`config.mk`:
```
export PLATFORM = asap7
export DESIGN_NAME = match_event_logger_flat
export DESIGN_NICKNAME = d
export VERILOG_FILES = /design/src/rtl/evt_pkg.sv /design/src/rtl/match_event_logger_if.sv /design/src/rtl/evt_fifo.sv /design/src/rtl/match_event_logger.sv /design/src/flat_wrapper.sv
export SDC_FILE = /design/constraint.sdc
export NUM_CORES = 1
export LEC_CHECK = 0
export CAP_MARGIN = 20
export CELL_PAD_IN_SITES_DETAIL_PLACEMENT = 0
export CELL_PAD_IN_SITES_GLOBAL_PLACEMENT = 2
export CORE_ASPECT_RATIO = 0.75
export CORE_MARGIN = 1.2
export CORE_UTILIZATION = 47
export CORNER = BC
export CTS_CLUSTER_SIZE = 8
export DETAILED_ROUTE_END_ITERATION = 8
export DONT_BUFFER_PORTS = 1
export PLACE_DENSITY_LB_ADDON = 0.2
export SLEW_MARGIN = 20
export SYNTH_ARGS = -nofsm -noshare
export SYNTH_HDL_FRONTEND = slang
export SYNTH_SLANG_ARGS = --single-unit
```
`constraint.sdc`:
```
# times in ps, capacitances in fF
create_clock -name clk -period 405 [get_ports clk]
set_clock_uncertainty 20 [all_clocks]
set_input_delay 40.5 -clock clk [delete_from_list [all_inputs] [get_ports clk]]
set_output_delay 40.5 -clock clk [all_outputs]
set_load 0.5 [all_outputs]
```
`src/rtl/evt_pkg.sv`:
```
`default_nettype none
// ============================================================================
// Module   : evt_pkg
// Purpose  : Shared defaults and types for the match event logger.
// Revision : 1.0 - initial release
// ============================================================================
package evt_pkg;

  localparam int unsigned c_DEPTH = 4;
  localparam int unsigned c_TS_W  = 8;
  localparam int unsigned c_CNT_W = 8;

  typedef logic [c_TS_W-1:0] ts_t;

endpackage
`default_nettype wire

```
`src/rtl/match_event_logger_if.sv`:
```
`default_nettype none
// ============================================================================
// Module   : match_event_logger_if
// Purpose  : Valid/ready read port carrying queued event timestamps.
// Revision : 1.0 - initial release
// ============================================================================
interface match_event_logger_if
  import evt_pkg::*;
#(
  parameter int unsigned TS_W = c_TS_W
) ();

  logic            rd_valid;
  logic            rd_ready;
  logic [TS_W-1:0] rd_data;

  modport master (output rd_valid, output rd_data, input rd_ready);
  modport slave  (input rd_valid, input rd_data, output rd_ready);

endinterface
`default_nettype wire

```
`src/rtl/evt_fifo.sv`:
```
`default_nettype none
// ============================================================================
// Module   : evt_fifo
// Purpose  : Synchronous FIFO with wrap-bit pointers, push/pop/clr.
// Revision : 1.0 - initial release
// ============================================================================
module evt_fifo
  import evt_pkg::*;
#(
  parameter int unsigned DEPTH = c_DEPTH,
  parameter int unsigned WIDTH = c_TS_W
) (
  input  wire logic             clk,
  input  wire logic             rst_n,
  input  wire logic             clr,
  input  wire logic             push,
  input  wire logic             pop,
  input  wire logic [WIDTH-1:0] wr_data,
  output logic      [WIDTH-1:0] rd_data,
  output logic                  full,
  output logic                  empty
);

  localparam int unsigned c_AW = $clog2(DEPTH);

  logic [c_AW:0]      r_wr_ptr;
  logic [c_AW:0]      r_rd_ptr;
  logic [WIDTH-1:0]   r_mem [DEPTH];
  logic               w_push_ok;
  logic               w_pop_ok;

  assign empty = (r_wr_ptr == r_rd_ptr);
  assign full  = (r_wr_ptr[c_AW] != r_rd_ptr[c_AW]) &&
                 (r_wr_ptr[c_AW-1:0] == r_rd_ptr[c_AW-1:0]);

  // A pop on a full FIFO frees the slot the simultaneous push lands in.
  assign w_pop_ok  = pop & ~empty;
  assign w_push_ok = push & (~full | w_pop_ok);

  assign rd_data = r_mem[r_rd_ptr[c_AW-1:0]];

  always_ff @(posedge clk or negedge rst_n) begin
    if (!rst_n) begin
      r_wr_ptr <= '0;
      r_rd_ptr <= '0;
    end else if (clr) begin
      r_wr_ptr <= '0;
      r_rd_ptr <= '0;
    end else begin
      if (w_push_ok) r_wr_ptr <= r_wr_ptr + (c_AW+1)'(1);
      if (w_pop_ok)  r_rd_ptr <= r_rd_ptr + (c_AW+1)'(1);
    end
  end

  always_ff @(posedge clk or negedge rst_n) begin
    if (!rst_n) begin
      for (int i = 0; i < int'(DEPTH); i++) r_mem[i] <= '0;
    end else if (w_push_ok && !clr) begin
      r_mem[r_wr_ptr[c_AW-1:0]] <= wr_data;
    end
  end

endmodule
`default_nettype wire

```
`src/rtl/match_event_logger.sv`:
```
`default_nettype none
// ============================================================================
// Module   : match_event_logger
// Purpose  : Rising-edge match events, timestamped into a FIFO and counted.
// Revision : 1.0 - initial release
// ============================================================================
module match_event_logger
  import evt_pkg::*;
#(
  parameter int unsigned DEPTH = c_DEPTH,
  parameter int unsigned TS_W  = c_TS_W,
  parameter int unsigned CNT_W = c_CNT_W
) (
  input  wire logic             clk,
  input  wire logic             rst_n,
  input  wire logic             ena,
  input  wire logic             match_in,
  input  wire logic             clr,
  match_event_logger_if.master  rd,
  output logic      [CNT_W-1:0] evt_count,
  output logic                  fifo_full,
  output logic                  overflow
);

  logic             r_match_d;
  logic [TS_W-1:0]  r_ts;
  logic [CNT_W-1:0] r_evt_count;
  logic             r_overflow;
  logic             w_event;
  logic             w_empty;
  logic             w_full;
  logic [TS_W-1:0]  w_head;

  assign w_event = ena & match_in & ~r_match_d;

  evt_fifo #(
    .DEPTH (DEPTH),
    .WIDTH (TS_W)
  ) u_fifo (
    .clk     (clk),
    .rst_n   (rst_n),
    .clr     (clr),
    .push    (w_event & ~clr),
    .pop     (rd.rd_ready & ~clr),
    .wr_data (r_ts),
    .rd_data (w_head),
    .full    (w_full),
    .empty   (w_empty)
  );

  always_ff @(posedge clk or negedge rst_n) begin
    if (!rst_n) begin
      r_match_d   <= 1'b0;
      r_ts        <= '0;
      r_evt_count <= '0;
      r_overflow  <= 1'b0;
    end else begin
      // Edge history keeps tracking through clr so a held level stays one event.
      r_match_d <= match_in;
      if (clr) begin
        r_ts        <= '0;
        r_evt_count <= '0;
        r_overflow  <= 1'b0;
      end else begin
        if (ena) r_ts <= r_ts + TS_W'(1);
        if (w_event && !(&r_evt_count)) r_evt_count <= r_evt_count + CNT_W'(1);
        if (w_event && w_full && !rd.rd_ready) r_overflow <= 1'b1;
      end
    end
  end

  assign rd.rd_valid = ~w_empty;
  assign rd.rd_data  = w_head;
  assign evt_count   = r_evt_count;
  assign fifo_full   = w_full;
  assign overflow    = r_overflow;

endmodule
`default_nettype wire

```
`src/flat_wrapper.sv`:
```
// flat-port wrapper written by rule: the top's interface ports become plain ports
module match_event_logger_flat import evt_pkg::*;
#(
  parameter int unsigned DEPTH = c_DEPTH,
  parameter int unsigned TS_W  = c_TS_W,
  parameter int unsigned CNT_W = c_CNT_W
)
  (clk, rst_n, ena, match_in, clr, evt_count, fifo_full, overflow, rd_rd_valid, rd_rd_data, rd_rd_ready);
  match_event_logger_if #(.TS_W(TS_W)) rd_i ();
  input  wire logic clk;
  input  wire logic rst_n;
  input  wire logic ena;
  input  wire logic match_in;
  input  wire logic clr;
  output logic      [CNT_W-1:0] evt_count;
  output logic fifo_full;
  output logic overflow;
  output wire logic [$bits(rd_i.rd_valid)-1:0] rd_rd_valid;
  output wire logic [$bits(rd_i.rd_data)-1:0] rd_rd_data;
  input wire logic [$bits(rd_i.rd_ready)-1:0] rd_rd_ready;
  assign rd_rd_valid = rd_i.rd_valid;
  assign rd_rd_data = rd_i.rd_data;
  assign rd_i.rd_ready = rd_rd_ready;
  match_event_logger #(.DEPTH(DEPTH), .TS_W(TS_W), .CNT_W(CNT_W)) u_core (.clk(clk), .rst_n(rst_n), .ena(ena), .match_in(match_in), .clr(clr), .rd(rd_i), .evt_count(evt_count), .fifo_full(fifo_full), .overflow(overflow));
endmodule
```
==> flow_summary.toml, run 1 <==
[status]
run_status = "complete, no violations"

[critical_path]
worstSetupStartpoint = "u_core.u_fifo.r_rd_ptr[0]"
r2r-start = "u_core.u_fifo.r_rd_ptr[0]"
timing.setup.critical_path_class = "register to output port"
critPathSlowestCell = "DFFASRHQNx1_ASAP7_75t_R"
reg2reg_depth = 5
slack_of_the_worst_reg_to_reg_path_ps = 129
delay_of_the_slowest_critical_path_stage_ps = 76
critical_path_cell_list = "INVx1, OA211x2, AO21x1"
worstSetupStartpointType = "register"
worst_ep_arrival_time_ps = 231
end_kind = "output port"
worstSetupEndpoint = "rd_rd_data[0]"
worst-path-buf-inv = 1
critPathTopFamily = "flip-flops"
critical_path_peak_fanout = 12
regToRegEndpoint = "u_core.u_fifo.r_mem[4]"
crit_cells = 3
data_required_time_of_the_worst_path_ps = 345

[timing]
finalSetupTns_ps = 0
period_needed_ps = 291
max_freq_mhz = 3430
grt_setup_unrepaired = "no"
max_slew_violations = 0
final_hold_violating_endpoints = 0
setup_violations = 0
max_slew_margin = 0.425
final_min_period_over_clock_period = 0.719
worst_pin_slew_ps = 184

[yosys]
synth_top_flop_cell = "DFFASRHQNx1_ASAP7_75t_R"
synthDominantAreaCellType = "DFFASRHQNx1_ASAP7_75t_R"
ys.warnings.count = 1
synth_top_cells_by_area = "DFFASRHQNx1_ASAP7_75t_R, AOI21x1_ASAP7_75t_R, AND3x1_ASAP7_75t_R"
netlist_area_sq_um = 45.1
yosysUniqueCellTypes = 31
synth-seq-area-share = 0.470
cell_count_after_synthesis = 306
ys_seq_elements = 56
ys_async_sr_fraction = 1.00
post_synth.cell_area_avg_sq_um = 0.147
yosys.area.top_type_share = 0.470

[routing]
avgViaCountPerCell = 7.04
drc = 0
drtIter0Drc = 60
first_pass_iters = 3
num_vias = 2942
final_antenna_net_count = 0
detail_route.wirelength_um = 876
route.detailed.wl_per_inst_um = 2.10

[grt]
grt-ovfl-total = 0
first_global_vias = 2534
grt.total_usage = 0.0714
grt_start_max_net_pins = 57
grt_pass1_wl_um = 1370

[floorplanning]
design.portCount = 25
start_util = 0.496
placementRows = 30
die_x_um = 13.7
dieHeight_um = 10.9
core_region_area_sq_um = 91.0
dieArea_sq_um = 149

[place]
placed_area_sq_um = 47.2
gpl.final_weighted_congestion = 0.541
buffer_ports.inserted = 0
hpwlAfterDp_um = 601

[clock_network]
clk_root_buffer_cell = "BUFx4_ASAP7_75t_R"
clock_path_buffers = 2
cts_inserted_buffers = 5
cts.clk_slew.worst_paths_ps = 24
cts_tree = "done"
post-cts-setup-buffers = 0
cts_num_sinks = 56
h_tree_lvls = 2
worst_skew_pair.late_latency_ps = 45

[finish]
antenna-diode-count = 0
syn2layout_area_growth_pct = 8.59
nNetsFinal = 363
design_area_sq_um = 49.0
drive_above_1_share = 0.218

[run]
timing.max_cap.violations = 0

[power]
leakage_nw = 24.8
power_density_nw_per_um2 = 8020
ir_worst_vdd_v = 0.00338

[min_path]
min_path_type = "primary input to register"
==> flip-flops by register name (all words and copies together), names as in the netlist <==
signal and count:
u_core.overflow 1, u_core.r_match_d 1, u_core.r_ts 8, u_core.u_fifo.r_wr_ptr 3
u_core.evt_count 8, u_core.u_fifo.r_rd_ptr 3, u_core.u_fifo.r_mem 32
==> worst register-to-register path, delay by kind of cell (launching register included) <==
kind | cells | stage delay, ps
XOR/XNOR | 1 | 40
AND/OR/NAND/NOR | 2 | 81
buffers and inverters | 1 | 35
AO/OA/AOI/OAI | 1 | 9
flip-flops | 1 | 76
==> kinds of logic after synthesis <==
family | after synthesis | synth area share
AOI/OAI and AO/OA | 87 | 0.212
xor gates and xnor gates | 11 | 0.0391
buffers and inverters | 55 | 0.0782
DFF | 56 | 0.470
other | 1 | 0.000969
and+or+nand+nor | 96 | 0.199
==> routing by layer <==
metal	wire length, um	global-route usage
M7	0	0
M6	0	0
M5	16	0.0169
M4	63	0.0172
M3	397	0.127
M2	399	0.189
==> per-stage QoR <==
step | utilization | std cells | hold slack (ps) | setup WS (ps) | total power, mW
floorplan | - | 361 | 3.60 | 201 | 0.269
CTS | 0.539 | 418 | 2.09 | 114 | 0.395
detailed placement | 0.519 | 398 | 5.31 | 135 | 0.275
global placement | 0.519 | 398 | 6.12 | 137 | 0.274
global route | 0.539 | 418 | 1.28 | 104 | 0.406
finish | 0.539 | 418 | 1.62 | 114 | 0.393
==> cell type report <==
class                   count  area (sq um)
clock inverters             1        0.0729
well taps                  60          1.75
flip-flops and latches     56          21.2
tie cells                  56          2.45
multi-input cells         194          20.3
inverters                  30          1.31
clock buffers               7         0.816
fillers                   520          42.0
repair buffers             14          1.05
==> placed cells by master, fill, tap and decap left out, types with 8 or more instances in the layout <==
cell type                count
BUFx2_ASAP7_75t_R           13
OAI21x1_ASAP7_75t_R         11
OA211x2_ASAP7_75t_R         14
AO21x1_ASAP7_75t_R          18
AOI21x1_ASAP7_75t_R         31
OR2x2_ASAP7_75t_R            8
DFFASRHQNx1_ASAP7_75t_R     56
AND3x1_ASAP7_75t_R          33
OA21x2_ASAP7_75t_R          11
OR3x1_ASAP7_75t_R           10
TIEHIx1_ASAP7_75t_R         56
INVx1_ASAP7_75t_R           30
NAND2x1_ASAP7_75t_R         14
NOR2x1_ASAP7_75t_R           8
==> power by group <==
| part | switching [mW] | internal [mW] |
|---|---|---|
| sequential | 0.0181 | 0.180 |
| clock | 0.0654 | 0.0511 |
| combinational | 0.0376 | 0.0406 |
==> how the worst min path moves through the flow <==
stage                                      to  depth (start not counted)  slack, ps  start
final                          u_core.r_ts[0]                          4          2    ena
after global placement         u_core.r_ts[3]                          0          6  rst_n
after floorplan           u_core.evt_count[0]                          0          4  rst_n
after CTS                      u_core.r_ts[0]                          4          2    ena
after global routing           u_core.r_ts[0]                          4          1    ena
after detailed placement       u_core.r_ts[3]                          0          5  rst_n
==> cell usage after synthesis, drive strengths merged (5+ instances only) <==
cell and number:
DFFASRHQN 56, AND3 34, AOI21 31, INV 30, BUF 25, AO21 18, NAND2 17, OA211 14
OA21 11, OAI21 11, OR3 11, NOR2 8, OR2 8, OR4 6, XOR2 6, AND2 5
XNOR2 5
==> repair_timing <==
action                                 4_1_cts  5_1_grt
hold buffers                                12        0
resized for setup                            0        0
endpoints found under the hold margin       65        0
No activity file was read; power rests on OpenSTA's default activity.
==> run 2: changes to the inputs <==
ABC_AREA = 1   (was not set)
CORE_UTILIZATION = 43   (was 47)
clock period = 300 ps   (was 405 ps; I/O delays follow)
==> run 2 against run 1 <==
Net effect: the flow now finishes with violations (negative hold slack); clock-buffer cell count is 1 lower; cell count grew 22%; sequential share of layout area is 5.6 points lower; sequential cell count did not move; first-iteration DRC count grew 45%; synthesized cell count is 23% higher; core utilization is 4.9 points lower; worst setup slack worse by 88 ps; non-clock buffer count increased by 8; critical path type unchanged.
==> flow_summary.toml, run 2 <==
[critical_path]
data_required_time_of_the_worst_path_ps = 250
critical_path_peak_fanout = 19
timing.setup.critical_path_class = "register to output port"
delay_of_the_slowest_critical_path_stage_ps = 52
end_kind = "output port"
critPathSlowestCell = "DFFASRHQNx1_ASAP7_75t_R"
worst_ep_arrival_time_ps = 224
worstSetupStartpointType = "register"
critPathTopFamily = "buffers and inverters"
worst-path-buf-inv = 2
critical_path_cell_list = "BUFx3, INVx1, NOR2x1, AO22x1, AO21x1"

[timing]
final_hold_violating_endpoints = 1
worst_pin_slew_ps = 212
period_needed_ps = 274
setup_violations = 0
finalHoldWorstSlack_ps = -0.895
grt_setup_unrepaired = "no"
finalSetupTns_ps = 0
final_min_period_over_clock_period = 0.914
max_slew_violations = 0
max_freq_mhz = 3650
max_slew_margin = 0.338

[routing]
avgViaCountPerCell = 6.41
detail_route.wirelength_um = 1020
num_vias = 3277
drtIter0Drc = 87
detailroute.wirelength.m3_um = 451
final_antenna_net_count = 0
route.detailed.wl_per_inst_um = 1.99
drc = 0
detail_route.wirelength.m2_um = 475
m4RoutedLength_um = 64
first_pass_iters = 3

[clock_network]
cts_repair_resize_count = 0
cts_num_sinks = 56
cts.clk_slew.worst_paths_ps = 23
clock_path_buffers = 2
worst_skew_pair.late_latency_ps = 45
post-cts-setup-buffers = 0
h_tree_lvls = 2
cts_tree = "done"
cts_hold_bufs = 14
cts_inserted_buffers = 5
clk_root_buffer_cell = "BUFx4_ASAP7_75t_R"

[place]
buffer_ports.inserted = 0
gpl.final_weighted_congestion = 0.552
hpwlAfterDp_um = 717

[yosys]
synth_most_common_cell = "INVx1_ASAP7_75t_R"
post_synth.cell_area_avg_sq_um = 0.136
ys_async_sr_fraction = 1.00
synth_top_cells_by_area = "DFFASRHQNx1_ASAP7_75t_R, NAND2x1_ASAP7_75t_R, NOR2x1_ASAP7_75t_R"
synth-seq-area-share = 0.415
ys_top_cells_by_count = "INVx1_ASAP7_75t_R, DFFASRHQNx1_ASAP7_75t_R, NAND2x1_ASAP7_75t_R"
ys.warnings.count = 1
ys_seq_elements = 56
netlist_area_sq_um = 51.2
cell_count_after_synthesis = 375
synth_top_flop_cell = "DFFASRHQNx1_ASAP7_75t_R"
yosys.area.top_type_share = 0.415
yosysUniqueCellTypes = 28
synthDominantAreaCellType = "DFFASRHQNx1_ASAP7_75t_R"

[floorplanning]
design.portCount = 25
dieHeight_um = 11.8
die_x_um = 15.0
dieArea_sq_um = 178
placementRows = 34
start_util = 0.445
core_region_area_sq_um = 115

[status]
run_status = "complete, but fails checks"
violated_checks = "negative hold slack"

[finish]
multiInputGateArea_sq_um = 24.9
nNetsFinal = 448
regArea_sq_um = 21.2
layout.cells.most_common = "INVx1_ASAP7_75t_R"
num-fill-cells = 628
antenna-diode-count = 0
mostFrequentLayoutCells = "INVx1_ASAP7_75t_R, DFFASRHQNx1_ASAP7_75t_R, TIEHIx1_ASAP7_75t_R, NAND2x1_ASAP7_75t_R, NOR2x1_ASAP7_75t_R"
max_flop_register = "u_core.u_fifo.r_mem"
largest_register_ffs = 32
drive_above_1_share = 0.102
syn2layout_area_growth_pct = 10.0

[min_path]
min_path_type = "primary input to asynchronous set/reset pin"

[grt]
grt_pass1_wl_um = 1590
grt.total_usage = 0.0724
grt_start_max_net_pins = 57
first_global_vias = 2865
grt-ovfl-total = 0

[power]
leakage_nw = 26.3
ir_worst_vdd_v = 0.00248
power_density_nw_per_um2 = 7280

[run]
timing.max_cap.violations = 0
==> run 2: cell types whose count changed after synthesis, moves of 22 or more <==
cell                 change
AND3x1_ASAP7_75t_R      -24
INVx1_ASAP7_75t_R       +35
NAND2x1_ASAP7_75t_R     +36
NAND3x1_ASAP7_75t_R     +22
NOR2x1_ASAP7_75t_R      +40
OAI21x1_ASAP7_75t_R     +23
==> run 2: worst reg2reg max path, stage by stage, from the launching register on <==
cell and delay (ps):
DFFASRHQNx1_ASAP7_75t_R 67, XOR2x1_ASAP7_75t_R 34, NOR2x2_ASAP7_75t_R 16, NAND2x1_ASAP7_75t_R 9
OAI21x1_ASAP7_75t_R 31, BUFx6f_ASAP7_75t_R 27, OAI21x1_ASAP7_75t_R 17, NAND2x1_ASAP7_75t_R 12
==> run 2: cell type report <==
cell class,instances,area share
Clock inverter,2,0.00285
Timing Repair Buffer,22,0.0324
Clock buffer,6,0.0132
Multi-Input combinational cell,234,0.443
Sequential cell,56,0.377
Inverter,67,0.0526
Tap cell,68,0.0352
Tie cell,56,0.0435
==> run 2: logic make-up (layout without fill, tap and decap cells) <==
logic type	after synthesis	after routing	share of synthesized area
AOI/OAI and AO/OA	88	88	0.190
xor gates and xnor gates	4	4	0.0128
buffers and inverters	84	97	0.0969
DFF	56	56	0.415
other	1	56	0.000855
and+or+nand+nor	142	142	0.285
==> run 2: through the flow <==
stage          power (mW)  cell area, sq um  utilization  setup WS (ps)  std cells
3_5_place_dp        0.242              54.3        0.472           60.1        488
6_report            0.410              56.3        0.489           25.8        511
4_1_cts             0.413              56.2        0.489           26.9        510
2_1_floorplan       0.240              53.6            -           88.6        430
3_3_place_gp        0.242              54.3        0.472           62.2        488
5_1_grt             0.424              56.3        0.489           19.5        511
==> run 2: worst paths after layout <==
check,from,slack [ps],end,depth (start not counted)
min in group clk,ena,2,u_core.r_ts[3],4
max,u_core.u_fifo.r_rd_ptr[0],26,rd_rd_data[6],5
max reg2reg,u_core.u_fifo.r_wr_ptr[0],54,u_core.u_fifo.r_mem[27],7
min,rst_n,-0.9,u_core.evt_count[1],2
max in group asynchronous,rst_n,211,u_core.u_fifo.r_mem[22],2
min reg2reg,u_core.r_ts[6],21,u_core.r_ts[6],1
==> run 2: layer usage <==
layer,part of all wire,vias to the layer above,track usage
M7,0,-,0
M6,0,0,0
M5,0.025,0,0.0133
M4,0.063,27,0.0185
M3,0.44,125,0.128
M2,0.47,1874,0.194
M1,-,1251,-
==> run 2: where the power goes <==
part           internal, mW  switching (mW)  total, mW  leakage, nW
Clock                0.0670          0.0949      0.162        0.723
Combinational        0.0198          0.0559     0.0757         19.9
Sequential            0.167         0.00505      0.173         5.64
Total                 0.254           0.156      0.410         26.3
==> run 3: changes to the inputs <==
CORE_ASPECT_RATIO = 1.25   (was 0.75)
CORE_UTILIZATION = 44   (was 43)
CTS_BUF_LIST = BUFx4_ASAP7_75t_R BUFx8_ASAP7_75t_R   (was not set)
==> run 3 against run 2 <==
Net effect: the flow still finishes with violations (negative hold slack); design area rose by 0.75%; global-route usage fell by 0.27 points; first-iteration DRC count fell by 30%; non-clock buffer count fell by 1; sequential share of layout area fell by 0.28 points; combinational power fell by 2%; register-to-register slack improved by 2 ps; sequential cell count did not move; hold slack got worse by 0.70 ps; worst setup slack improved by 7.0 ps; critical path depth fell by 1.
==> flow_summary.toml, run 3 (synthesized netlist as in run 2, its figures left out) <==
[timing]
finalHoldWorstSlack_ps = -1.60
final_min_period_over_clock_period = 0.891
final_hold_violating_endpoints = 10
max_slew_margin = 0.379
grt_setup_unrepaired = "no"
period_needed_ps = 267
max_slew_violations = 0
setup_violations = 0
max_freq_mhz = 3740
finalSetupTns_ps = 0
worst_pin_slew_ps = 199

[floorplanning]
dieHeight_um = 14.5
dieArea_sq_um = 174
core_region_area_sq_um = 114
start_util = 0.451
die_x_um = 12.0
design.portCount = 25
placementRows = 44

[critical_path]
critical_path_cell_list = "BUFx3, NOR2x1, AO22x1, AO21x1"
reg2reg_depth = 7
worstSetupStartpointType = "register"
critPathTopFamily = "flip-flops"
delay_of_the_slowest_critical_path_stage_ps = 49
worst_ep_arrival_time_ps = 217
worst-path-buf-inv = 1
slack_of_the_worst_reg_to_reg_path_ps = 56
critPathSlowestCell = "DFFASRHQNx1_ASAP7_75t_R"
critical_path_peak_fanout = 19
r2r-start = "u_core.u_fifo.r_wr_ptr[0]"
data_required_time_of_the_worst_path_ps = 250
regToRegEndpoint = "u_core.u_fifo.r_wr_ptr[2]"
end_kind = "output port"
timing.setup.critical_path_class = "register to output port"

[finish]
max_flop_register = "u_core.u_fifo.r_mem"
regArea_sq_um = 21.2
num-fill-cells = 675
antenna-diode-count = 0
mostFrequentLayoutCells = "INVx1_ASAP7_75t_R, DFFASRHQNx1_ASAP7_75t_R, TIEHIx1_ASAP7_75t_R, NAND2x1_ASAP7_75t_R, NOR2x1_ASAP7_75t_R"
drive_above_1_share = 0.0995
nNetsFinal = 447
multiInputGateArea_sq_um = 24.9
largest_register_ffs = 32
design_area_sq_um = 56.7
stdcell_count = 530
layout.cells.most_common = "INVx1_ASAP7_75t_R"
syn2layout_area_growth_pct = 10.8

[status]
violated_checks = "negative hold slack"
run_status = "complete, but fails checks"

[clock_network]
h_tree_lvls = 2
cts_repair_resize_count = 0
cts_inserted_buffers = 5
clock_path_buffers = 2
cts.clk_slew.worst_paths_ps = 23
worst_skew_pair.late_latency_ps = 46
clk_root_buffer_cell = "BUFx4_ASAP7_75t_R"
cts_tree = "done"
cts_num_sinks = 56

[place]
buffer_ports.inserted = 0
gpl.final_weighted_congestion = 0.543
hpwlAfterDp_um = 694
placed_area_sq_um = 54.8
dpl.cell_count = 508

[power]
power_density_nw_per_um2 = 7120
leakage_nw = 26.0
ir_worst_vdd_v = 0.00258

[routing]
final_antenna_net_count = 0
avgViaCountPerCell = 6.05
num_vias = 3205
drtIter0Drc = 61
first_pass_iters = 2
detail_route.wirelength_um = 967
route.detailed.wl_per_inst_um = 1.82
drc = 0

[run]
timing.max_cap.violations = 0

[grt]
grt_start_max_net_pins = 57
first_global_vias = 3049
grt.total_usage = 0.0697
grt_pass1_wl_um = 1550
grt-ovfl-total = 0

[min_path]
min_path_type = "primary input to asynchronous set/reset pin"
## run 3: worst max-delay path by stage
stage / from / to / slack (ps) / cells after the start
2_1_floorplan: u_core.u_fifo.r_wr_ptr[0] / u_core.u_fifo.r_mem[16] / 89 / 8
3_3_place_gp: u_core.u_fifo.r_wr_ptr[0] / u_core.u_fifo.r_wr_ptr[0] / 57 / 7
3_5_place_dp: u_core.u_fifo.r_wr_ptr[0] / u_core.u_fifo.r_wr_ptr[2] / 56 / 7
4_1_cts: u_core.u_fifo.r_rd_ptr[0] / rd_rd_data[3] / 32 / 5
5_1_grt: u_core.u_fifo.r_rd_ptr[0] / rd_rd_data[7] / 24 / 5
6_report: u_core.u_fifo.r_rd_ptr[0] / rd_rd_data[3] / 33 / 4
## run 3: final cells by class
class | count | area share
Clock buffer | 7 | 0.0139
Multi-Input combinational cell | 234 | 0.440
Tie cell | 56 | 0.0432
Inverter | 67 | 0.0522
Timing Repair Buffer | 21 | 0.0298
Tap cell | 88 | 0.0452
Clock inverter | 1 | 0.00154
Sequential cell | 56 | 0.374
## run 3: where the power goes
part           switching, mW  internal (mW)  total [mW]
combinational         0.0550         0.0192      0.0743
sequential           0.00488          0.167       0.172
clock                 0.0915         0.0654       0.157
## run 3: metal layers
metal / GRT usage / wire (um) / share of wire
M2: 0.147 / 377 / 0.39
M3: 0.154 / 519 / 0.54
M4: 0.0182 / 53 / 0.055
M5: 0.0165 / 16 / 0.017
M6: 0 / 0 / 0
M7: 0 / 0 / 0
## run 3: timing repair
item | in CTS | in global routing
hold buffers | 14 | 0
setup buffers | 0 | 0
endpoints found under the hold margin | 77 | 0
## run 3: worst reg2reg max path, delay by kind of cell (launching register included)
family	cells	stage delay, ps
flops	1	67
simple gates	3	51
buf+inv	1	38
xor+xnor	1	35
compound gates	2	23
## run 3: through the flow
| step | power, mW | setup WS [ps] | util |
|---|---|---|---|
| after floorplan | 0.240 | 88.6 | - |
| after global placement | 0.241 | 57.5 | 0.483 |
| after detailed placement | 0.241 | 55.7 | 0.483 |
| after CTS | 0.408 | 32.0 | 0.499 |
| after global routing | 0.419 | 24.1 | 0.499 |
| final | 0.404 | 32.8 | 0.499 |
